This design was run with modified .lib files in place of the original ASAP7 PDK's. Gate delays, capacitances and power were changed (see the excerpt below), so these are not the results of the original ASAP7. The PDK's .lef, .gds and wire RC files are unchanged.

**src/rtl/seg_scan_decoder_pkg.sv**
```systemverilog
// Shared 7-segment glyph encodings (active-low {g,f,e,d,c,b,a}) and scan-decoder FSM states.
// Used by both the display encoder and the loopback decoder so both ends agree on glyphs.
package seg_scan_decoder_pkg;

  localparam logic [6:0] SEG_0     = 7'h40;
  localparam logic [6:0] SEG_1     = 7'h79;
  localparam logic [6:0] SEG_2     = 7'h24;
  localparam logic [6:0] SEG_3     = 7'h30;
  localparam logic [6:0] SEG_4     = 7'h19;
  localparam logic [6:0] SEG_5     = 7'h12;
  localparam logic [6:0] SEG_6     = 7'h02;
  localparam logic [6:0] SEG_7     = 7'h78;
  localparam logic [6:0] SEG_8     = 7'h00;
  localparam logic [6:0] SEG_9     = 7'h10;
  localparam logic [6:0] SEG_A     = 7'h08;
  localparam logic [6:0] SEG_B     = 7'h03;
  localparam logic [6:0] SEG_C     = 7'h46;
  localparam logic [6:0] SEG_D     = 7'h21;
  localparam logic [6:0] SEG_E     = 7'h06;
  localparam logic [6:0] SEG_F     = 7'h0E;
  localparam logic [6:0] SEG_BLANK = 7'h7F;

  localparam logic [0:0] ST_SETTLE = 1'b0;
  localparam logic [0:0] ST_HELD   = 1'b1;

  typedef struct packed {
    logic       legal;
    logic       blank;
    logic [3:0] nibble;
  } glyph_t;

  // {single digit enabled, digit index}; anything other than exactly one low bit is not a digit.
  function automatic logic [2:0] an_select(input logic [3:0] an);
    case (an)
      4'hE:    an_select = 3'b100;
      4'hD:    an_select = 3'b101;
      4'hB:    an_select = 3'b110;
      4'h7:    an_select = 3'b111;
      default: an_select = 3'b000;
    endcase
  endfunction

endpackage

```
**src/rtl/seg_glyph_decode.sv**
```systemverilog
// Combinational segment pattern -> {legal, blank, nibble}; blank and illegal patterns give nibble 0.
module seg_glyph_decode
  import seg_scan_decoder_pkg::*;
(
  input  logic [6:0] seg,
  output glyph_t     glyph
);

  always_comb begin
    glyph = '{legal: 1'b1, blank: 1'b0, nibble: 4'h0};
    case (seg)
      SEG_0:     glyph.nibble = 4'h0;
      SEG_1:     glyph.nibble = 4'h1;
      SEG_2:     glyph.nibble = 4'h2;
      SEG_3:     glyph.nibble = 4'h3;
      SEG_4:     glyph.nibble = 4'h4;
      SEG_5:     glyph.nibble = 4'h5;
      SEG_6:     glyph.nibble = 4'h6;
      SEG_7:     glyph.nibble = 4'h7;
      SEG_8:     glyph.nibble = 4'h8;
      SEG_9:     glyph.nibble = 4'h9;
      SEG_A:     glyph.nibble = 4'hA;
      SEG_B:     glyph.nibble = 4'hB;
      SEG_C:     glyph.nibble = 4'hC;
      SEG_D:     glyph.nibble = 4'hD;
      SEG_E:     glyph.nibble = 4'hE;
      SEG_F:     glyph.nibble = 4'hF;
      SEG_BLANK: glyph.blank  = 1'b1;
      default:   glyph.legal  = 1'b0;
    endcase
  end

endmodule

```
**src/rtl/seg_scan_decoder.sv**
```systemverilog
// Loopback monitor for the scanned an/seg display lines: settles, decodes and assembles 4-digit frames.
// frame_valid pulses 1 + SETTLE_CYCLES + 1 cycles after the last digit's lines stabilise; no backpressure.
module seg_scan_decoder
  import seg_scan_decoder_pkg::*;
#(
  parameter int SETTLE_CYCLES  = 4,
  parameter int TIMEOUT_CYCLES = 4096
) (
  input  logic        clk,
  input  logic        reset,
  input  logic [3:0]  an,
  input  logic [6:0]  seg,
  output logic [15:0] digits,
  output logic [3:0]  blank,
  output logic        frame_valid,
  output logic        bad_pattern,
  output logic        stale
);

  localparam int SW = (SETTLE_CYCLES > 1) ? $clog2(SETTLE_CYCLES) : 1;
  localparam int TW = $clog2(TIMEOUT_CYCLES);
  localparam logic [SW-1:0] SETTLE_LAST  = SW'(SETTLE_CYCLES - 1);
  localparam logic [TW-1:0] TIMEOUT_LAST = TW'(TIMEOUT_CYCLES - 1);

  logic [3:0]    an_q;
  logic [6:0]    seg_q;
  logic [0:0]    state;
  logic [SW-1:0] settle_cnt;
  logic [TW-1:0] timeout_cnt;
  logic [3:0]    seen;
  logic [15:0]   digit_buf;
  logic [3:0]    blank_buf;
  glyph_t        glyph;
  logic          changed, attempt, one_digit, capture, timeout_hit;
  logic [1:0]    idx;

  seg_glyph_decode u_glyph_decode (
    .seg   (seg_q),
    .glyph (glyph)
  );

  // A change is seen as the new sample is registered, so the held copy never lags the decision.
  assign changed          = {an, seg} != {an_q, seg_q};
  assign attempt          = (state == ST_SETTLE) && !changed && (settle_cnt == SETTLE_LAST);
  assign {one_digit, idx} = an_select(an_q);
  assign capture          = attempt && one_digit && glyph.legal;
  assign timeout_hit      = !capture && (timeout_cnt == TIMEOUT_LAST);

  always_ff @(posedge clk or posedge reset) begin
    if (reset) begin
      an_q  <= 4'hF;
      seg_q <= SEG_BLANK;
    end else begin
      an_q  <= an;
      seg_q <= seg;
    end
  end

  always_ff @(posedge clk or posedge reset) begin
    if (reset) begin
      state      <= ST_SETTLE;
      settle_cnt <= '0;
    end else if (changed) begin
      state      <= ST_SETTLE;
      settle_cnt <= '0;
    end else if (state == ST_SETTLE) begin
      if (settle_cnt == SETTLE_LAST) state <= ST_HELD;
      else settle_cnt <= settle_cnt + 1'b1;
    end
  end

  always_ff @(posedge clk or posedge reset) begin
    if (reset) begin
      timeout_cnt <= '0;
      stale       <= 1'b0;
    end else if (capture) begin
      timeout_cnt <= '0;
      stale       <= 1'b0;
    end else if (timeout_cnt == TIMEOUT_LAST) begin
      stale <= 1'b1;
    end else begin
      timeout_cnt <= timeout_cnt + 1'b1;
    end
  end

  always_ff @(posedge clk or posedge reset) begin
    if (reset) begin
      seen        <= 4'h0;
      digit_buf   <= 16'h0;
      blank_buf   <= 4'hF;
      digits      <= 16'h0;
      blank       <= 4'hF;
      frame_valid <= 1'b0;
      bad_pattern <= 1'b0;
    end else begin
      frame_valid <= (seen == 4'hF);
      if (seen == 4'hF) begin
        digits <= digit_buf;
        blank  <= blank_buf;
        seen   <= 4'h0;
      end else if (capture) begin
        seen[idx] <= 1'b1;
      end else if (timeout_hit) begin
        seen <= 4'h0;
      end
      if (capture) begin
        digit_buf[{idx, 2'b00} +: 4] <= glyph.nibble;
        blank_buf[idx]               <= glyph.blank;
      end
      if (attempt && one_digit && !glyph.legal) bad_pattern <= 1'b1;
    end
  end

endmodule

```
**config.mk**
```make
export PLATFORM = asap7
export DESIGN_NAME = seg_scan_decoder
export DESIGN_NICKNAME = d
export VERILOG_FILES = /design/src/rtl/seg_scan_decoder_pkg.sv /design/src/rtl/seg_glyph_decode.sv /design/src/rtl/seg_scan_decoder.sv
export SDC_FILE = /design/constraint.sdc
export NUM_CORES = 1
export LEC_CHECK = 0
export ABC_AREA = 1
export BUFFER_PORTS_ARGS = -buffer_cell BUFx4_ASAP7_75t_R
export CORE_MARGIN = 1
export CORE_UTILIZATION = 30
export CORNER = WC
export CTS_CLUSTER_SIZE = 14
export DETAILED_ROUTE_END_ITERATION = 16
export SKIP_CTS_REPAIR_TIMING = 1
export SYNTH_ARGS = -nofsm -noshare
export SYNTH_HDL_FRONTEND = slang
export SYNTH_SLANG_ARGS = --single-unit
export WC_NLDM_LIB_FILES = /design/modified/asap7sc7p5t_AO_RVT_SS_nldm_211120.lib /design/modified/asap7sc7p5t_INVBUF_RVT_SS_nldm_220122.lib /design/modified/asap7sc7p5t_OA_RVT_SS_nldm_211120.lib /design/modified/asap7sc7p5t_SIMPLE_RVT_SS_nldm_211120.lib /design/modified/asap7sc7p5t_SEQ_RVT_SS_nldm_220123.lib
```
**constraint.sdc**
```tcl
# times in ps, capacitances in fF
create_clock -name clk -period 290 [get_ports clk]
set_input_delay 14.5 -clock clk [delete_from_list [all_inputs] [get_ports clk]]
set_output_delay 14.5 -clock clk [all_outputs]
set_load 2 [all_outputs]
```
**asap7_excerpts/config.mk**
```make
# Excerpt of asap7/config.mk
# A value set with ?= is a default, which the design's own settings replace.
export DONT_USE_CELLS          = *x1p*_ASAP7* *xp*_ASAP7*
export DONT_USE_CELLS          += SDF* ICG*
export IO_PLACER_H             ?= M4
export IO_PLACER_V             ?= M5
export MIN_ROUTING_LAYER       ?= M2
export MIN_CLK_ROUTING_LAYER   ?= M4
export MAX_ROUTING_LAYER       ?= M7
```
**asap7_excerpts/tech.lef**
```lef
# Excerpt of asap7/lef/asap7_tech_1x_201209.lef
LAYER M2
  TYPE ROUTING ;
  DIRECTION HORIZONTAL ;
  WIDTH 0.018 ;
  PITCH 0.045 0.036 ;
END M2
LAYER M3
  TYPE ROUTING ;
  DIRECTION VERTICAL ;
  PITCH 0.036 ;
  WIDTH 0.018 ;
END M3
LAYER M4
  TYPE ROUTING ;
  DIRECTION HORIZONTAL ;
  PITCH 0.048 ;
  WIDTH 0.024 ;
END M4
LAYER M5
  TYPE ROUTING ;
  DIRECTION VERTICAL ;
  PITCH 0.048 ;
  WIDTH 0.024 ;
END M5
LAYER M6
  TYPE ROUTING ;
  DIRECTION HORIZONTAL ;
  PITCH 0.064 ;
  WIDTH 0.032 ;
END M6
LAYER M7
  TYPE ROUTING ;
  DIRECTION VERTICAL ;
  PITCH 0.064 ;
  WIDTH 0.032 ;
  TYPE ROUTING ;
  DIRECTION VERTICAL ;
END M7
# Excerpt of asap7/lef/asap7sc7p5t_28_R_1x_220121a.lef
SITE asap7sc7p5t
  CLASS CORE ;
  SIZE 0.054 BY 0.270 ;
END asap7sc7p5t
```
**asap7_excerpts/setRC.tcl**
```tcl
# Excerpt of asap7/setRC.tcl
# kohm/um and fF/um, for estimates until the routed wires are extracted.
set_layer_rc -layer M2 -resistance 4.62311E-02 -capacitance 1.84542E-01
set_layer_rc -layer M3 -resistance 3.63251E-02 -capacitance 1.53955E-01
set_layer_rc -layer M4 -resistance 2.03083E-02 -capacitance 1.89434E-01
set_layer_rc -layer M5 -resistance 1.93005E-02 -capacitance 1.71593E-01
set_layer_rc -layer M6 -resistance 1.18619E-02 -capacitance 1.76146E-01
set_layer_rc -layer M7 -resistance 1.25311E-02 -capacitance 1.47030E-01
set_wire_rc -signal -resistance 3.23151E-02 -capacitance 1.73323E-01
set_wire_rc -clock -resistance 5.13971E-02 -capacitance 1.44549E-01
```
**asap7_excerpts/modified/cells.lib**
```liberty
/* modified .lib (not the original values) */
/* Excerpt of the modified library that the flow read. It holds, for a selection of cell families,
   the type with the most instances after synthesis of run 1. It also covers part of the worst setup
   path after synthesis of run 1. Some of that path's arcs have their delay table, with only the
   index points near the path's slews and loads. Of an arc's conditions, only those that set its
   delay on the path are kept. Further tables are examples, with their first few index points only.
   Units and nominal conditions, the same in each file, are given once. Other cells, attributes and
   tables are omitted. */
/* /design/modified/asap7sc7p5t_AO_RVT_SS_nldm_211120.lib (modified) */
library (asap7sc7p5t_AO_RVT_SS_nldm_211120) {
  delay_model : table_lookup;
  capacitive_load_unit (1,ff);
  leakage_power_unit : "1pW";
  time_unit : "1ps";
  voltage_unit : "1V";
  nom_voltage : 0.63;
  lu_table_template (delay_template_7x7_x1) {
    variable_1 : input_net_transition;
    variable_2 : total_output_net_capacitance;
  }
  power_lut_template (power_template_7x7_x1) {
    variable_1 : input_transition_time;
    variable_2 : total_output_net_capacitance;
  }
  cell (AO21x2_ASAP7_75t_R) {
    area : 0.10206;
    pin (Y) {
      direction : output;
      function : "(A1 * A2) + (B)";
      max_capacitance : 92.16;
      timing () {
        related_pin : "B";
        timing_sense : positive_unate;
        timing_type : combinational;
        when : "(!A1 * A2)";
        cell_rise (delay_template_7x7_x1) {
          index_1 ("10, 20, 40");
          index_2 ("1.44, 2.88");
          values ( \
            "12.9867, 15.7618", \
            "14.9454, 17.7348", \
            "18.532, 21.3321" \
          );
        }
      }
    }
    pin (A1) {
      direction : input;
      capacitance : 0.478906;
      rise_capacitance : 0.478906;
      fall_capacitance : 0.472462;
    }
    pin (A2) {
      direction : input;
      capacitance : 0.492608;
      rise_capacitance : 0.492608;
      fall_capacitance : 0.492511;
    }
    pin (B) {
      direction : input;
      capacitance : 0.493168;
      rise_capacitance : 0.489677;
      fall_capacitance : 0.493168;
    }
  }
  cell (AOI21x1_ASAP7_75t_R) {
    area : 0.11664;
    leakage_power () {
      value : 1501.28;
    }
    pin (Y) {
      direction : output;
      function : "(!A1 * !B) + (!A2 * !B)";
      max_capacitance : 23.04;
      internal_power () {
        related_pin : "B";
        when : "(!A1 * !A2)";
        rise_power (power_template_7x7_x1) {
          index_1 ("5, 10, 20");
          index_2 ("0.36, 0.72, 1.44");
          values ( \
            "0.238776, 0.2417, 0.244544", \
            "0.234661, 0.236211, 0.240236", \
            "0.229912, 0.231438, 0.233216" \
          );
        }
      }
    }
    pin (A1) {
      direction : input;
      capacitance : 0.957388;
      rise_capacitance : 0.949353;
      fall_capacitance : 0.957388;
    }
    pin (A2) {
      direction : input;
      capacitance : 0.823377;
      rise_capacitance : 0.823377;
      fall_capacitance : 0.821286;
    }
    pin (B) {
      direction : input;
      capacitance : 0.991706;
      rise_capacitance : 0.991706;
      fall_capacitance : 0.989743;
    }
  }
}
/* /design/modified/asap7sc7p5t_INVBUF_RVT_SS_nldm_220122.lib (modified) */
library (asap7sc7p5t_INVBUF_RVT_SS_nldm_211120) {
  lu_table_template (delay_template_7x7_x1) {
    variable_1 : input_net_transition;
    variable_2 : total_output_net_capacitance;
  }
  cell (BUFx2_ASAP7_75t_R) {
    area : 0.0729;
    leakage_power () {
      value : 3338.04;
    }
    pin (Y) {
      direction : output;
      function : "A";
      max_capacitance : 92.16;
    }
    pin (A) {
      direction : input;
      capacitance : 0.420395;
      rise_capacitance : 0.420395;
      fall_capacitance : 0.420291;
    }
  }
  cell (BUFx6f_ASAP7_75t_R) {
    area : 0.1458;
    pin (Y) {
      direction : output;
      function : "A";
      max_capacitance : 184.32;
      timing () {
        related_pin : "A";
        timing_sense : positive_unate;
        timing_type : combinational;
        cell_fall (delay_template_7x7_x1) {
          index_1 ("10, 20");
          index_2 ("2.88, 5.76, 11.52");
          values ( \
            "21.7796, 24.6331, 29.435", \
            "24.7751, 27.6856, 32.5408" \
          );
        }
      }
    }
    pin (A) {
      direction : input;
      capacitance : 0.928969;
      rise_capacitance : 0.928969;
      fall_capacitance : 0.927957;
    }
  }
  cell (INVx1_ASAP7_75t_R) {
    area : 0.04374;
    leakage_power () {
      value : 636.442;
    }
    pin (Y) {
      direction : output;
      function : "!A";
      max_capacitance : 46.08;
      timing () {
        related_pin : "A";
        timing_sense : negative_unate;
        timing_type : combinational;
        cell_fall (delay_template_7x7_x1) {
          index_1 ("10, 20");
          index_2 ("0.72, 1.44");
          values ( \
            "7.42849, 9.9715", \
            "9.85776, 12.7748" \
          );
        }
      }
    }
    pin (A) {
      direction : input;
      capacitance : 0.410924;
      rise_capacitance : 0.410924;
      fall_capacitance : 0.41046;
    }
  }
  cell (INVx2_ASAP7_75t_R) {
    area : 0.05832;
    pin (Y) {
      direction : output;
      function : "!A";
      max_capacitance : 92.16;
      timing () {
        related_pin : "A";
        timing_sense : negative_unate;
        timing_type : combinational;
        cell_rise (delay_template_7x7_x1) {
          index_1 ("10, 20");
          index_2 ("1.44, 2.88");
          values ( \
            "8.09812, 11.6184", \
            "10.6782, 14.3476" \
          );
        }
      }
    }
    pin (A) {
      direction : input;
      capacitance : 0.787646;
      rise_capacitance : 0.787646;
      fall_capacitance : 0.786431;
    }
  }
}
/* /design/modified/asap7sc7p5t_OA_RVT_SS_nldm_211120.lib (modified) */
library (asap7sc7p5t_OA_RVT_SS_nldm_211120) {
  lu_table_template (delay_template_7x7_x1) {
    variable_1 : input_net_transition;
    variable_2 : total_output_net_capacitance;
  }
  cell (OA21x2_ASAP7_75t_R) {
    area : 0.10206;
    leakage_power () {
      value : 3369.17;
    }
    pin (Y) {
      direction : output;
      function : "(A1 * B) + (A2 * B)";
      max_capacitance : 92.16;
      timing () {
        related_pin : "A1";
        timing_sense : positive_unate;
        timing_type : combinational;
        cell_rise (delay_template_7x7_x1) {
          index_1 ("5, 10, 20");
          index_2 ("1.44, 2.88, 5.76");
          values ( \
            "24.7618, 29.5196, 37.8238", \
            "26.0173, 30.7817, 39.0886", \
            "28.8482, 33.5898, 41.9031" \
          );
        }
      }
    }
    pin (A1) {
      direction : input;
      capacitance : 0.430924;
      rise_capacitance : 0.426998;
      fall_capacitance : 0.430924;
    }
    pin (A2) {
      direction : input;
      capacitance : 0.456056;
      rise_capacitance : 0.456056;
      fall_capacitance : 0.455402;
    }
    pin (B) {
      direction : input;
      capacitance : 0.446551;
      rise_capacitance : 0.446551;
      fall_capacitance : 0.441459;
    }
  }
}
/* /design/modified/asap7sc7p5t_SIMPLE_RVT_SS_nldm_211120.lib (modified) */
library (asap7sc7p5t_SIMPLE_RVT_SS_nldm_211120) {
  lu_table_template (delay_template_7x7_x1) {
    variable_1 : input_net_transition;
    variable_2 : total_output_net_capacitance;
  }
  power_lut_template (power_template_7x7_x1) {
    variable_1 : input_transition_time;
    variable_2 : total_output_net_capacitance;
  }
  cell (AND2x4_ASAP7_75t_R) {
    area : 0.1458;
    pin (Y) {
      direction : output;
      function : "(A * B)";
      max_capacitance : 184.32;
      timing () {
        related_pin : "A";
        timing_sense : positive_unate;
        timing_type : combinational;
        cell_fall (delay_template_7x7_x1) {
          index_1 ("10, 20, 40");
          index_2 ("2.88, 5.76");
          values ( \
            "19.3708, 22.3628", \
            "21.6426, 24.6273", \
            "26.3462, 29.3052" \
          );
        }
      }
      timing () {
        related_pin : "B";
        timing_sense : positive_unate;
        timing_type : combinational;
        cell_rise (delay_template_7x7_x1) {
          index_1 ("10, 20");
          index_2 ("2.88, 5.76");
          values ( \
            "18.1574, 21.7554", \
            "20.2929, 23.8793" \
          );
        }
      }
    }
    pin (A) {
      direction : input;
      capacitance : 0.781307;
      rise_capacitance : 0.781307;
      fall_capacitance : 0.765278;
    }
    pin (B) {
      direction : input;
      capacitance : 0.750196;
      rise_capacitance : 0.749754;
      fall_capacitance : 0.750196;
    }
  }
  cell (AND3x1_ASAP7_75t_R) {
    area : 0.08748;
    leakage_power () {
      value : 1447.49;
    }
    pin (Y) {
      direction : output;
      function : "(A * B * C)";
      max_capacitance : 46.08;
      internal_power () {
        related_pin : "C";
        rise_power (power_template_7x7_x1) {
          index_1 ("5, 10");
          index_2 ("0.72, 1.44");
          values ( \
            "0.121964, 0.126496", \
            "0.119054, 0.123485" \
          );
        }
      }
    }
    pin (A) {
      direction : input;
      capacitance : 0.449908;
      rise_capacitance : 0.448578;
      fall_capacitance : 0.449908;
    }
    pin (B) {
      direction : input;
      capacitance : 0.419129;
      rise_capacitance : 0.419129;
      fall_capacitance : 0.411627;
    }
    pin (C) {
      direction : input;
      capacitance : 0.418481;
      rise_capacitance : 0.418481;
      fall_capacitance : 0.409529;
    }
  }
  cell (NAND2x1_ASAP7_75t_R) {
    area : 0.08748;
    leakage_power () {
      value : 1070.89;
    }
    pin (Y) {
      direction : output;
      function : "(!A) + (!B)";
      max_capacitance : 46.08;
      timing () {
        related_pin : "A";
        timing_sense : negative_unate;
        timing_type : combinational;
        cell_rise (delay_template_7x7_x1) {
          index_1 ("5, 10, 20");
          index_2 ("0.72, 1.44, 2.88");
          values ( \
            "14.7943, 19.4853, 28.6698", \
            "16.4193, 21.1507, 30.3732", \
            "19.9158, 24.6184, 33.8413" \
          );
        }
      }
    }
    pin (A) {
      direction : input;
      capacitance : 0.804662;
      rise_capacitance : 0.804662;
      fall_capacitance : 0.776405;
    }
    pin (B) {
      direction : input;
      capacitance : 0.804266;
      rise_capacitance : 0.804186;
      fall_capacitance : 0.804266;
    }
  }
  cell (NOR2x1_ASAP7_75t_R) {
    area : 0.08748;
    leakage_power () {
      value : 1880.02;
    }
    pin (Y) {
      direction : output;
      function : "(!A * !B)";
      max_capacitance : 46.08;
      timing () {
        related_pin : "A";
        timing_sense : negative_unate;
        timing_type : combinational;
        cell_rise (delay_template_7x7_x1) {
          index_1 ("5, 10, 20");
          index_2 ("0.72, 1.44");
          values ( \
            "11.5741, 15.4337", \
            "12.9287, 16.817", \
            "15.2738, 19.1911" \
          );
        }
      }
    }
    pin (A) {
      direction : input;
      capacitance : 0.921401;
      rise_capacitance : 0.89483;
      fall_capacitance : 0.921401;
    }
    pin (B) {
      direction : input;
      capacitance : 0.936541;
      rise_capacitance : 0.936541;
      fall_capacitance : 0.934852;
    }
  }
  cell (TIEHIx1_ASAP7_75t_R) {
    area : 0.04374;
    leakage_power () {
      value : 0.970527;
    }
    pin (H) {
      direction : output;
      function : "1";
    }
  }
  cell (XOR2x2_ASAP7_75t_R) {
    area : 0.16038;
    leakage_power () {
      value : 4904.38;
    }
    pin (Y) {
      direction : output;
      function : "(A * !B) + (!A * B)";
      max_capacitance : 92.16;
      timing () {
        related_pin : "A";
        timing_sense : positive_unate;
        timing_type : combinational;
        when : "!B";
        cell_rise (delay_template_7x7_x1) {
          index_1 ("5, 10, 20");
          index_2 ("1.44, 2.88, 5.76");
          values ( \
            "22.6776, 26.8692, 34.0913", \
            "23.6776, 27.8602, 35.0772", \
            "25.4001, 29.5826, 36.788" \
          );
        }
      }
    }
    pin (A) {
      direction : input;
      capacitance : 0.610024;
      rise_capacitance : 0.564125;
      fall_capacitance : 0.610024;
    }
    pin (B) {
      direction : input;
      capacitance : 0.648832;
      rise_capacitance : 0.648832;
      fall_capacitance : 0.643069;
    }
  }
}
/* /design/modified/asap7sc7p5t_SEQ_RVT_SS_nldm_220123.lib (modified) */
library (asap7sc7p5t_SEQ_RVT_SS_nldm_220123) {
  lu_table_template (delay_template_7x7) {
    variable_1 : input_net_transition;
    variable_2 : total_output_net_capacitance;
  }
  power_lut_template (passive_power_template_7x1) {
    variable_1 : input_transition_time;
  }
  cell (DFFASRHQNx1_ASAP7_75t_R) {
    area : 0.37908;
    leakage_power () {
      value : 7247.95;
    }
    pin (QN) {
      direction : output;
      function : "IQN";
      max_capacitance : 46.08;
      timing () {
        related_pin : "CLK";
        timing_sense : non_unate;
        timing_type : rising_edge;
        cell_fall (delay_template_7x7) {
          index_1 ("5, 10");
          index_2 ("0.72, 1.44");
          values ( \
            "41.7796, 46.6432", \
            "42.7322, 47.6068" \
          );
        }
      }
    }
    pin (CLK) {
      direction : input;
      capacitance : 0.342846;
      rise_capacitance : 0.342846;
      fall_capacitance : 0.342383;
      internal_power () {
        when : "(!D * !RESETN * !SETN * !QN)";
        rise_power (passive_power_template_7x1) {
          index_1 ("5, 10");
          values ( \
            "0.267458, 0.265477" \
          );
        }
      }
    }
    pin (D) {
      direction : input;
      capacitance : 0.416971;
      rise_capacitance : 0.416971;
      fall_capacitance : 0.412137;
    }
    pin (RESETN) {
      direction : input;
      capacitance : 0.55618;
      rise_capacitance : 0.55618;
      fall_capacitance : 0.553842;
    }
    pin (SETN) {
      direction : input;
      capacitance : 0.810864;
      rise_capacitance : 0.810864;
      fall_capacitance : 0.810461;
    }
    ff (IQN,IQNN) {
      clear : "!SETN";
      clocked_on : "CLK";
      next_state : "!D";
      preset : "!RESETN";
    }
  }
}
```
# results with the modified .lib
### Word level (Yosys, flattened, before mapping)

Cells that the tools add are included.

| storage, ports and cells | value |
|---|---|
| output and inout port bits | 23 |
| flip-flop bits (word level) | 73 |
| input bits | 13 |

| operators by class | value |
|---|---|
| order comparisons | 2 |
| equality and inequality tests | 27 |
| shift-type cells | 2 |
| bitwise operators | 2 |
| add/sub/neg operators | 3 |
| reduce and logical (&&, ||, !) cells | 15 |
| multiplexer cells | 21 |

Operators by type and width:

| kind | count |
|---|---|
| case mux 4 bit (15 select lines) | 1 |
| equality test 7 bit (second input constant) | 5 |
| 2-to-1 mux 12 bit | 2 |
| equality test 7 x 5 -> 1 bit (second input constant) | 3 |
| equality test 7 x 6 -> 1 bit (second input constant) | 3 |
| OR reduction 17 bit | 1 |
| bitwise mux 16 bit | 1 |
| equality test 4 bit (second input constant) | 4 |
| variable shift 4 x 6 -> 16 bit (first input constant) | 1 |
| indexed part select 4 x 6 -> 16 bit | 1 |
| equality test 7 x 2 -> 1 bit (second input constant) | 2 |
| equality test 7 x 4 -> 1 bit (second input constant) | 2 |
| adder 12 x 1 -> 12 bit (second input constant) | 1 |
| equality test 12 bit (second input constant) | 1 |
| 2-to-1 mux 4 bit | 3 |
| case mux 3 bit (4 select lines) | 1 |
| != test 11 bit | 1 |
| 2-to-1 mux 1 bit | 8 |
| equality test 7 x 3 -> 1 bit (second input constant) | 1 |
| logical AND 1 bit | 7 |
| logical NOT 7 bit | 1 |
| 2-to-1 mux 2 bit | 3 |
| negator 4 -> 6 bit | 1 |
| bitwise mux 4 bit | 1 |
| 14 further kinds | 17 |

### Longest topological paths before layout

Gate-level depths: netlist of run 1.

| depth | value |
|---|---|
| depth after elaboration | 11 |
| mapped depth | 14 |

### Cells and area by module

From an unflattened synthesis of run 1, not the netlist that was laid out.

| second synthesis, totals | value |
|---|---|
| cell total of the unflattened synthesis | 439 |
| area, all modules | 60.609 µm² |

By module, submodules not included:

| module | cells each | instances | seq. area each (µm²) | area each (µm²) |
|---|---|---|---|---|
| seg_scan_decoder | 373 | 1 | 27.673 | 54.208 |
| seg_glyph_decode | 66 | 1 | 0.000 | 6.401 |

### Least setup slack after synthesis of run 1

OpenSTA, ideal clock, no wires.

| path | value |
|---|---|
| kind | register to register |
| start | reg seg_q[0] |
| end | reg timeout_cnt[0] |
| buffers on the path | 3 |
| clock period less this slack | 274.3 ps |
| path slack | 15.7 ps |
| stages on the path, launching flop included | 14 |
| arrival | 257.7 ps |
| cell sequence | DFFASRHQNx1 -> BUFx6f -> AND2x2 -> AND2x4 -> AOI21x1 -> INVx1 -> AOI21x1 -> AND3x1 -> BUFx6f -> AOI21x1 -> INVx2 -> AND2x4 -> BUFx6f -> AO21x2 |

| on the way | value |
|---|---|
| word-level cells in the longest chain between the ends | 7 |
| elaborated cells on any way between the ends | 27 |
| those cells by class | eq/ne: 18; mux: 2; reduce/logical: 7 |

Ends and longest elaborated chain:

| what | line | source |
|---|---|---|
| from (decl) | seg_scan_decoder.sv:26 | `logic [6:0] seg_q;` |
| from (signal assigned) | seg_scan_decoder.sv:55 | `seg_q <= seg;` |
| branches (longest 5 deep; another with OR reduction 17 bit) | - |  |
| logical AND 1 bit * | seg_scan_decoder.sv:46 | `assign capture = attempt && one_digit && glyph.legal;` |
| != test 2 bit (no source line) / 2-to-1 mux 12 bit (equally long branches) | - |  |
| to (signal assigned) | seg_scan_decoder.sv:82 | `timeout_cnt <= timeout_cnt + 1'b1;` |
| to (decl) | seg_scan_decoder.sv:29 | `logic [TW-1:0] timeout_cnt;` |

Mark *: on every way between the ends.
A chain may end at the register's enable or synchronous reset.

### Final worst setup path of run 1

| path | value |
|---|---|
| start | reg seg_q[0] |
| end | reg digit_buf[12] |

| on the way | value |
|---|---|
| word-level cells in the longest chain between the ends | 6 |
| elaborated cells on any way between the ends | 28 |
| those cells by class | eq/ne: 17; shift: 1; mux: 3; reduce/logical: 7 |

Ends and longest elaborated chain:

| what | line | source |
|---|---|---|
| branches (longest 6 deep; another with indexed part select 4 x 6 -> 16 bit) | - |  |
| to (signal, indexed assignment) | seg_scan_decoder.sv:107 | `digit_buf[{idx, 2'b00} +: 4] <= glyph.nibble;` |
| to (decl) | seg_scan_decoder.sv:31 | `logic [15:0] digit_buf;` |

Several ways; the timed one is not identified.

### The excerpt's cells in the synthesized netlist of run 1

Cells by type:

| cell type | count | area (µm²) |
|---|---|---|
| DFFASRHQNx1 | 73 | 27.673 |
| INVx1 | 72 | 3.149 |
| AOI21x1 | 59 | 6.882 |
| AND3x1 | 42 | 3.674 |
| XOR2x2 | 17 | 2.726 |
| NOR2x1 | 13 | 1.137 |
| NAND2x1 | 12 | 1.050 |
| AO21x2 | 10 | 1.021 |
| BUFx2 | 7 | 0.510 |
| BUFx6f | 5 | 0.729 |
| AND2x4 | 4 | 0.583 |
| OA21x2 | 4 | 0.408 |
| INVx2 | 3 | 0.175 |
| TIEHIx1 | 1 | 0.044 |
| types not in the excerpt (11) | 101 | 10.891 |
| total | 423 | 60.653 |

### Cell delays on the worst setup path before layout of run 1

OpenSTA, ideal clock, no wires.

| start of the path | value |
|---|---|
| kind | register to register |
| launch clock arrival | 0.0 ps |

Arc by arc:

| cell type | timing arc | edge in and out | input transition (ps) | load capacitance (fF) | cell delay (ps) |
|---|---|---|---|---|---|
| DFFASRHQNx1 | CLK -> QN | rise -> fall | 0.0 | 0.93 | 42.2 |
| BUFx6f | A -> Y | fall -> fall | 19.7 | 4.34 | 26.2 |
| AND2x2 | B -> Y | fall -> fall | 12.6 | 1.94 | 20.9 |
| AND2x4 | A -> Y | fall -> fall | 11.5 | 2.73 | 19.6 |
| AOI21x1 | B -> Y | fall -> rise | 9.4 | 0.41 | 7.7 |
| INVx1 | A -> Y | rise -> fall | 10.4 | 1.25 | 9.4 |
| AOI21x1 | A2 -> Y | fall -> rise | 11.4 | 0.45 | 8.0 |
| AND3x1 | A -> Y | rise -> rise | 9.8 | 0.93 | 22.6 |
| BUFx6f | A -> Y | rise -> rise | 15.0 | 6.31 | 24.7 |
| AOI21x1 | A1 -> Y | rise -> fall | 18.2 | 2.52 | 12.6 |
| INVx2 | A -> Y | fall -> rise | 17.2 | 2.61 | 12.9 |
| AND2x4 | B -> Y | rise -> rise | 16.7 | 1.42 | 17.8 |
| BUFx6f | A -> Y | rise -> rise | 8.4 | 4.90 | 21.1 |
| AO21x2 | B -> Y | rise -> rise | 15.4 | 0.42 | 12.1 |

| end of the path | value |
|---|---|
| arrival | 257.7 ps |
| data required time | 273.4 ps |
| path slack | 15.7 ps |

# results with the modified .lib
==> results of run 1 <==
==> Yosys cell counts (all sizes together) <==
library cell	count
XNOR2	5
TIEHI	1
INV	76
DFFASRHQN	73
AND4	7
OA21	4
AOI22	11
AND2	37
AOI211	7
AND3	42
AO21	35
XOR2	17
NAND2	12
BUF	19
AOI21	59
NAND3	4
OAI21	1
NOR2	13
==> per-stage QoR <==
stage                     std cells  power (W)  instance area [µm²]
final                           676   0.000422                 74.1
after global routing            676   0.000435                 74.1
after CTS                       646   0.000419                 71.7
after detailed placement        630   0.000262                 70.0
after global placement          630   0.000261                 70.0
after floorplan                 495   0.000252                 63.8
==> final timing paths <==
kind / end / from / cells after the start / slack, ps
worst max-delay path: digit_buf[12] / seg_q[0] / 11 / 7
worst min-delay path: seg_q[3] / seg[3] / 3 / 4
worst max register to register: digit_buf[12] / seg_q[0] / 11 / 7
worst min register to register: digits[10] / digits[10] / 1 / 39
max in group asynchronous: an_q[1] / reset / 5 / 172
min in group asynchronous: digits[5] / reset / 4 / 23
==> report_power, final <==
| group | switching [W] | leakage, nW | internal [W] |
|---|---|---|---|
| clock | 0.0000702 | 48.6 | 0.0000888 |
| combinational | 0.0000254 | 805 | 0.0000314 |
| sequential | 0.00000303 | 305 | 0.000202 |
==> cells by family after synthesis <==
family	count (synthesis)
xor+xnor	22
simple gates	115
compound gates	117
flops	73
other cells	1
buf+inv	95
==> per-layer routing <==
layer | vias to the layer above | GRT usage (%)
M6 | 0 | 0
M4 | 29 | 1.23
M5 | 0 | 2.05
M1 | 1586 | -
M2 | 2191 | 11.5
M7 | - | 0
M3 | 123 | 11.0
==> flip-flops by register name (all words and copies together), names as in the netlist, 2 cells and up <==
signal	count
seen	4
digit_buf	16
an_q	4
settle_cnt	2
digits	16
blank_buf	4
blank	4
seg_q	7
timeout_cnt	12
==> cell type report <==
type | count | area (µm²)
fillers | 993 | 125
flip-flops and latches | 73 | 27.7
multi-input cells | 254 | 27.7
repair buffers | 80 | 7.32
inverters | 76 | 3.46
tie cells | 73 | 3.19
well taps | 104 | 3.03
clock buffers | 12 | 1.44
clock inverters | 4 | 0.335
==> worst max-delay path, stage by stage, from the launching register on <==
cell	delay, ps
DFFASRHQNx1	64
AND2x2	29
AND2x2	22
INVx1	12
AOI21x1	8
INVx1	7
AND2x2	20
AND2x4	23
AOI21x1	16
BUFx12f	29
AOI21x1	12
AO21x1	12
==> flow_summary.yaml, run 1 <==
placement:
  gp_congestion: 0.560
  dp_slack_ps: 6.24
  post-dp-hpwl_um: 830
  portBuffers: 35
sta:
  hold_violations: 0
  finalMaxSlewViolations: 0
  setup_viol: 0
  period_share_pct: 97.7
  worst_pin_slew_ps: 217
  fin_crit_ps: 283
  rsz0062_at_grt: "false"
  skew_ps: 4.73
  layout_setup_ws_ps: 6.73
  fmax_ghz: 3.53
  timing.hold.ws_ps: 4.45
  slew_headroom_pct: 32.2
  final.setup.tns_ps: 0
clock_network:
  cts_tree: "built"
  cts_buffers: 9
  h-tree-depth: 3
  root_buffer: "BUFx4"
  clk_pin_slew_ps: 26
  cts_sinks: 73
  clock_latency_ps: 75
  cts_buffer_depth: 2
yosys:
  avgSynthCellArea_um2: 0.143
  syn_inst: 423
  yosys.area.top_type: "DFFASRHQNx1"
  syn_area_um2: 60.7
  synth.area.top_cells: "DFFASRHQNx1 (46%), AOI21x1 (11%), AND3x1 (6.1%), INVx1 (5.2%), AND2x2 (4.8%)"
  yosys.area_share.simple_pct: 17.6
  synth_adder_area_share_pct: 0
  synth_cell_type_count: 25
  yosys_register_bits: 73
  synth.top_cell.area_share_pct: 45.6
  synth-xor-area-share_pct: 5.82
  ys_seq_area_share_pct: 45.6
  synth_compound_area_share_pct: 22.2
  ys_warn_count: 1
  synth_comb_area_leader: "compound AO/OA/AOI/OAI gates"
route:
  dr_total_vias: 3929
  wl_m4_um: 58
  top_layer_used: "M5"
  totalWireLength_um: 1060
  wl_m3_um: 550
  ant_nets: 0
  wl_per_cell_um: 1.57
  wl_m2_um: 419
  drc_errors: 0
  drt_iter0_markers: 115
  viasPerCell: 5.81
  first_pass_iters: 3
pwr:
  peakVddDrop_uv: 1520
  p_leak_nw: 1160
  power_density_nw_per_um2: 5690
global_routing:
  overflow: 0
  grt_max_degree: 25
  grt_first_pass_wirelength_um: 1810
  grt_pass1_vias: 3700
  grt_usage_pct: 5.28
die:
  coreArea_um2: 199
  num_rows: 52
  die_y_um: 16.2
  fp.dieW_um: 16.2
  dieArea_um2: 263
  io_pins: 36
  initial_core_util_pct: 30.5
final_layout:
  nets: 580
  final_core_util_pct: 37.3
  syn_to_final_growth_pct: 22.2
  drive_above_1_share_pct: 30.4
  antennaDiodeCount: 0
  final_cell_mix: "DFFASRHQNx1 (73), TIEHIx1 (73), INVx1 (71), AOI21x1 (59), BUFx4 (44)"
run_status:
  outcome: "finished, final reports clean"
critical_path:
  crit_path_start_kind: "register"
  cp_data_required_time_ps: 347
  end_kind: "register"
  critPathKind: "reg2reg"
  crit_path_max_fanout: 20
  arrival_ps: 341
min_path:
  hp-class: "in2reg"
job:
  cap_violations: 0
(Power assumes the default switching activity.)
==> run 2: changes to the inputs <==
--- a/config.mk
+++ b/config.mk
@@ -5,7 +5,6 @@
 export SDC_FILE = /design/constraint.sdc
 export NUM_CORES = 1
 export LEC_CHECK = 0
-export ABC_AREA = 1
 export BUFFER_PORTS_ARGS = -buffer_cell BUFx4_ASAP7_75t_R
 export CORE_MARGIN = 1
 export CORE_UTILIZATION = 30
# results with the modified .lib
==> run 2 against run 1 <==
Against the previous run: global-route usage is 0.062 points higher; synthesized area is 2.1% lower; setup slack worse by 58 ps; first-iteration DRC count is 52% lower; critical endpoint is now digit_buf[15]; the run now ends with negative setup slack unresolved; register-to-register slack worse by 58 ps; clock-buffer cell count is 1 lower.
==> flow_summary.yaml, run 2 <==
die:
  die_y_um: 16.1
  dieArea_um2: 258
  initial_core_util_pct: 30.7
  io_pins: 36
  coreArea_um2: 193
  fp.dieW_um: 16.1
  num_rows: 51
job:
  cap_violations: 0
run_status:
  outcome: "finished with violations"
  failed_checks: "negative setup slack"
critical_path:
  crit_buf_inv: 2
  crit_path_start_kind: "register"
  critical_path.cell_chain: "XNOR2x1, OR4x1, OR5x1, BUFx6f, OR3x1, BUFx6f, AO211x2, OA21x2"
  worst_path_most_repeated_cell: "BUFx6f"
  critPathKind: "reg2reg"
  crit_start: "seg_q[0]"
  slowest_stage: "OR5x1"
  crit_family: "simple AND/OR/NAND/NOR gates"
  arrival_ps: 413
  cp_data_required_time_ps: 361
  crit_path_max_fanout: 6
  critPathMaxStageDelay_ps: 66
  worstReg2RegStart: "seg_q[0]"
  end_kind: "register"
final_layout:
  antennaDiodeCount: 0
  final_cell_mix: "DFFASRHQNx1 (73), TIEHIx1 (73), BUFx3 (69), INVx1 (64), OA21x2 (45)"
  fillers: 949
  nets: 626
  drive_above_1_share_pct: 47.9
  reg_top3: "digit_buf x16, digits x16, timeout_cnt x12"
  syn_to_final_growth_pct: 35.1
sta:
  hold_violations: 0
  setup_viol: 38
  fin_crit_ps: 342
  worst_pin_slew_ps: 157
  slew_headroom_pct: 50.9
  timing.hold.ws_ps: 9.57
  period_share_pct: 118
  layout_setup_ws_ps: -51.7
  finalMaxSlewViolations: 0
  skew_ps: 4.62
  rsz0062_at_grt: "true"
  fmax_ghz: 2.93
global_routing:
  grt_pass1_vias: 3979
  grt_max_degree: 47
  overflow: 0
  grt_usage_pct: 5.34
  grt_first_pass_wirelength_um: 1820
route:
  wl_m4_um: 65
  drt_iter0_markers: 55
  wl_m2_um: 449
  viasPerCell: 5.91
  dr_total_vias: 4257
  drc_errors: 0
  first_pass_iters: 2
  ant_nets: 0
  totalWireLength_um: 1090
  wl_m3_um: 556
  wl_per_cell_um: 1.52
pwr:
  finalPower_w: 0.000416
  cellInternalPower_w: 0.000311
  p_switching_w: 0.000103
  power_density_nw_per_um2: 5190
  pwr-share-seq_pct: 44.2
  power_frac_comb_pct: 14.9
  p_leak_nw: 1490
  peakVddDrop_uv: 1950
  switching_share_pct: 24.8
  p_clk_share_pct: 40.9
yosys:
  synth-xor-area-share_pct: 4.42
  synth_cell_type_count: 35
  ys_top_cells_by_count: "DFFASRHQNx1 (73), INVx1 (65), OA21x2 (45)"
  avgSynthCellArea_um2: 0.150
  synth.area.top_cells: "DFFASRHQNx1 (47%), OA21x2 (7.7%), INVx1 (4.8%), AO211x2 (4.7%), OR2x2 (3.7%)"
  yosysMostFrequentCell: "DFFASRHQNx1"
  yosys_register_bits: 73
  yosys.area.top_type: "DFFASRHQNx1"
  syn_area_um2: 59.4
  synth.top_cell.area_share_pct: 46.6
  synth_flop_cell: "DFFASRHQNx1"
  ys_seq_area_share_pct: 46.6
  ys_warn_count: 1
  async_reset_ff_share_pct: 100
  synth_compound_area_share_pct: 21.9
  yosys.area_share.simple_pct: 19.2
  synth_adder_area_share_pct: 0
  syn_inst: 397
  synth_comb_area_leader: "compound AO/OA/AOI/OAI gates"
clock_network:
  root_buffer: "BUFx4"
  h-tree-depth: 3
  cts_buffers: 9
  cts_buffer_depth: 2
  clock_latency_ps: 76
  cts_tree: "built"
  clk_pin_slew_ps: 29
  cts_sinks: 73
placement:
  gp_congestion: 0.551
  portBuffers: 35
  post-dp-hpwl_um: 866
min_path:
  hp-class: "in2async"
## run 2: cell count changes in the layout (fill, tap and decap cells not counted), sizes merged, moves of 12 or more
cell / change
OA21: +41
OR4: +15
BUF: +73
OR2: +25
AND2: -24
XOR2: -14
AOI21: -49
OR3: +16
AND3: -25
AO211: +12
AO21: -29
## run 2: area by class of cell
class	count	area [µm²]	area share (%)
Clock buffer	11	1.44	1.80
Clock inverter	5	0.525	0.654
Inverter	65	2.86	3.56
Multi-Input combinational cell	237	27.1	33.8
Sequential cell	73	27.7	34.5
Tap cell	102	2.97	3.71
Tie cell	73	3.19	3.98
Timing Repair Buffer	154	14.4	18.0
## run 2: cell families (layout without fill, tap and decap cells)
| kind of cell | Yosys count | count (layout) |
|---|---|---|
| compound gates | 101 | 101 |
| buf+inv | 86 | 235 |
| other cells | 1 | 73 |
| simple gates | 120 | 120 |
| flops | 73 | 73 |
| xor+xnor | 16 | 16 |
## run 2: power by group through the flow
| stage | Clock [W] | Sequential (W) | Combinational (W) |
|---|---|---|---|
| after floorplan | 0 | 0.000189 | 0.0000360 |
| after global placement | 0 | 0.000189 | 0.0000545 |
| after detailed placement | 0 | 0.000189 | 0.0000548 |
| after CTS | 0.000174 | 0.000184 | 0.0000549 |
| after global routing | 0.000181 | 0.000184 | 0.0000652 |
| final | 0.000170 | 0.000184 | 0.0000618 |
## run 2: worst paths after layout
| kind | end | depth (start not counted) | slack, ps |
|---|---|---|---|
| worst max-delay path | digit_buf[15] | 8 | -52 |
| worst min-delay path | frame_valid | 4 | 10 |
| worst max register to register | digit_buf[15] | 8 | -52 |
| worst min register to register | blank_buf[3] | 1 | 39 |
| max in group asynchronous | seg_q[5] | 4 | 219 |
| min in group clk | seg_q[3] | 4 | 22 |
## run 2: stage by stage
| step | setup WS (ps) | std cells | area, µm² | setup TNS [ps] | utilization [%] |
|---|---|---|---|---|---|
| global placement | -47.6 | 668 | 75.6 | -1338 | 39.1 |
| global route | -61.0 | 720 | 80.2 | -1898 | 41.5 |
| detailed placement | -51.4 | 668 | 75.6 | -1436 | 39.1 |
| finish | -51.7 | 720 | 80.2 | -1482 | 41.5 |
| CTS | -53.2 | 684 | 77.5 | -1593 | 40.1 |
| floorplan | -56.5 | 469 | 63.0 | -1239 | - |
## run 2: layer usage
metal | vias to the layer above | share of wire, % | GRT usage (%)
M1 | 1702 | - | -
M2 | 2399 | 41 | 11.9
M3 | 133 | 51 | 10.7
M4 | 23 | 5.9 | 2.08
M5 | 0 | 2.1 | 1.47
M6 | 0 | 0 | 0
M7 | - | 0 | 0
## run 2: worst min-delay path, delay by kind of cell
family	cells	cell delay, ps
buffers and inverters	4	92
==> run 3: changes to the inputs <==
--- a/config.mk
+++ b/config.mk
@@ -11,6 +11,7 @@
 export CORNER = WC
 export CTS_CLUSTER_SIZE = 14
 export DETAILED_ROUTE_END_ITERATION = 16
+export SETUP_SLACK_MARGIN = 50.0
 export SKIP_CTS_REPAIR_TIMING = 1
 export SYNTH_ARGS = -nofsm -noshare
 export SYNTH_HDL_FRONTEND = slang
# results with the modified .lib
==> run 3 against run 2 <==
Against the previous run: the flow still finishes with violations (negative setup slack); die area stayed put; sequential share of layout area down 0.22 points; non-clock buffer count shrank 1; setup slack better by 2.3 ps; clock skew rose by 0.11 ps; power grew 5.1%; sequential power about the same; core utilization is 0.26 points higher; clock-buffer cell count is 3 higher; global-route usage down 0.079 points; fmax is 0.68% higher; largest cell class unchanged; largest power group is now the clock network.
==> flow_summary.yaml, run 3 (synthesis gave the netlist of run 2 again) <==
critical_path:
  crit_path_max_fanout: 7
  critical_path.cell_chain: "BUFx6f, NOR2x1, AND5x1, AO221x1, OR4x1, BUFx6f, OA211x2, OA21x2"
  critPathKind: "reg2reg"
  critPathMaxStageDelay_ps: 63
  worst_path_most_repeated_cell: "BUFx6f"
  crit_path_start_kind: "register"
  end_kind: "register"
  arrival_ps: 409
  slowest_stage: "OR4x1"
  cp_data_required_time_ps: 360
global_routing:
  grt_usage_pct: 5.26
  grt_max_degree: 32
  grt_pass1_vias: 3765
  overflow: 0
  grt_first_pass_wirelength_um: 1770
pwr:
  peakVddDrop_uv: 2090
  power_density_nw_per_um2: 5420
  p_leak_nw: 1510
clock_network:
  clock_latency_ps: 76
  clk_pin_slew_ps: 26
  cts_buffers: 9
  cts_buffer_depth: 2
  root_buffer: "BUFx4"
  cts_sinks: 73
  h-tree-depth: 3
  cts_tree: "built"
min_path:
  hp-class: "in2async"
placement:
  gp_congestion: 0.543
  post-dp-hpwl_um: 850
  dpl_cell_area_um2: 74.9
  portBuffers: 35
route:
  viasPerCell: 5.84
  first_pass_iters: 3
  dr_total_vias: 4211
  ant_nets: 0
  totalWireLength_um: 1130
  wl_per_cell_um: 1.56
  drc_errors: 0
  drt_iter0_markers: 89
sta:
  worst_pin_slew_ps: 145
  layout_setup_ws_ps: -49.4
  timing.hold.ws_ps: 19.9
  rsz0062_at_grt: "true"
  hold_violations: 0
  skew_ps: 4.73
  slew_headroom_pct: 54.6
  setup_viol: 38
  period_share_pct: 117
  finalMaxSlewViolations: 0
  fmax_ghz: 2.95
  fin_crit_ps: 339
final_layout:
  final_cell_area_um2: 80.7
  nets: 627
  final_cell_mix: "DFFASRHQNx1 (73), TIEHIx1 (73), BUFx3 (66), INVx1 (64), OA21x2 (45)"
  syn_to_final_growth_pct: 35.9
  drive_above_1_share_pct: 47.5
  reg_top3: "digit_buf x16, digits x16, timeout_cnt x12"
  antennaDiodeCount: 0
die:
  coreArea_um2: 193
  die_y_um: 16.1
  fp.dieW_um: 16.1
  initial_core_util_pct: 30.7
  num_rows: 51
  io_pins: 36
  dieArea_um2: 258
job:
  cap_violations: 0
run_status:
  outcome: "finished with violations"
  failed_checks: "negative setup slack"
[run 3: cell types whose count changed in the layout (fill, tap and decap cells not counted), sizes merged]
| cell | previous run | this run |
|---|---|---|
| INV | 70 | 67 |
| BUF | 165 | 167 |
| NOR3 | 2 | 3 |
| OAI21 | 5 | 6 |
[run 3: per-stage QoR]
stage	TNS, ps	util, %	setup slack, ps	total power [W]	cells
finish	-1480	41.8	-49.4	0.000437	721
global route	-1890	41.8	-58.3	0.000452	721
CTS	-1531	39.8	-46.8	0.000432	677
detailed placement	-1428	38.7	-44.4	0.000243	661
global placement	-1279	38.7	-40.2	0.000243	661
floorplan	-1238	-	-56.5	0.000225	469
[run 3: layer usage]
| metal | vias to the layer above | track usage, % | wire length, µm |
|---|---|---|---|
| M1 | 1709 | - | - |
| M2 | 2315 | 12.0 | 472 |
| M3 | 161 | 10.4 | 567 |
| M4 | 26 | 1.99 | 63 |
| M5 | 0 | 1.36 | 21 |
| M6 | 0 | 0 | 0 |
| M7 | - | 0 | 0 |
[run 3: path summary, 6_finish.rpt]
check / slack [ps] / startpoint / endpoint / cells past startpoint
hold reg to reg: 40 / blank_buf[2] / blank_buf[2] / 1
hold / removal: 20 / reset / timeout_cnt[8] / 3
max in group asynchronous: 171 / reset / blank[3] / 4
min in group clk: 23 / an[0] / an_q[0] / 4
setup reg to reg: -49 / seg_q[4] / digit_buf[4] / 8
setup / recovery: -49 / seg_q[4] / digit_buf[4] / 8
[run 3: area by class of cell]
class / instances / area [µm²]
Clock inverter: 2 / 0.131
Clock buffer: 14 / 2.03
Multi-Input combinational cell: 239 / 27.5
Sequential cell: 73 / 27.7
Fill cell: 932 / 113
Inverter: 65 / 2.87
Timing Repair Buffer: 153 / 14.4
Tie cell: 73 / 3.19
Tap cell: 102 / 2.97
[run 3: report_power, final]
part	switching [W]	internal [W]
logic	0.0000253	0.0000362
registers	0.00000202	0.000182
clock network	0.0000690	0.000121
total	0.0000964	0.000340
[run 3: critical path: cells and delay by family (launching register included)]
kind | cells | cell delay (ps)
compound gates | 3 | 108
simple gates | 3 | 103
flops | 1 | 60
buf+inv | 2 | 60
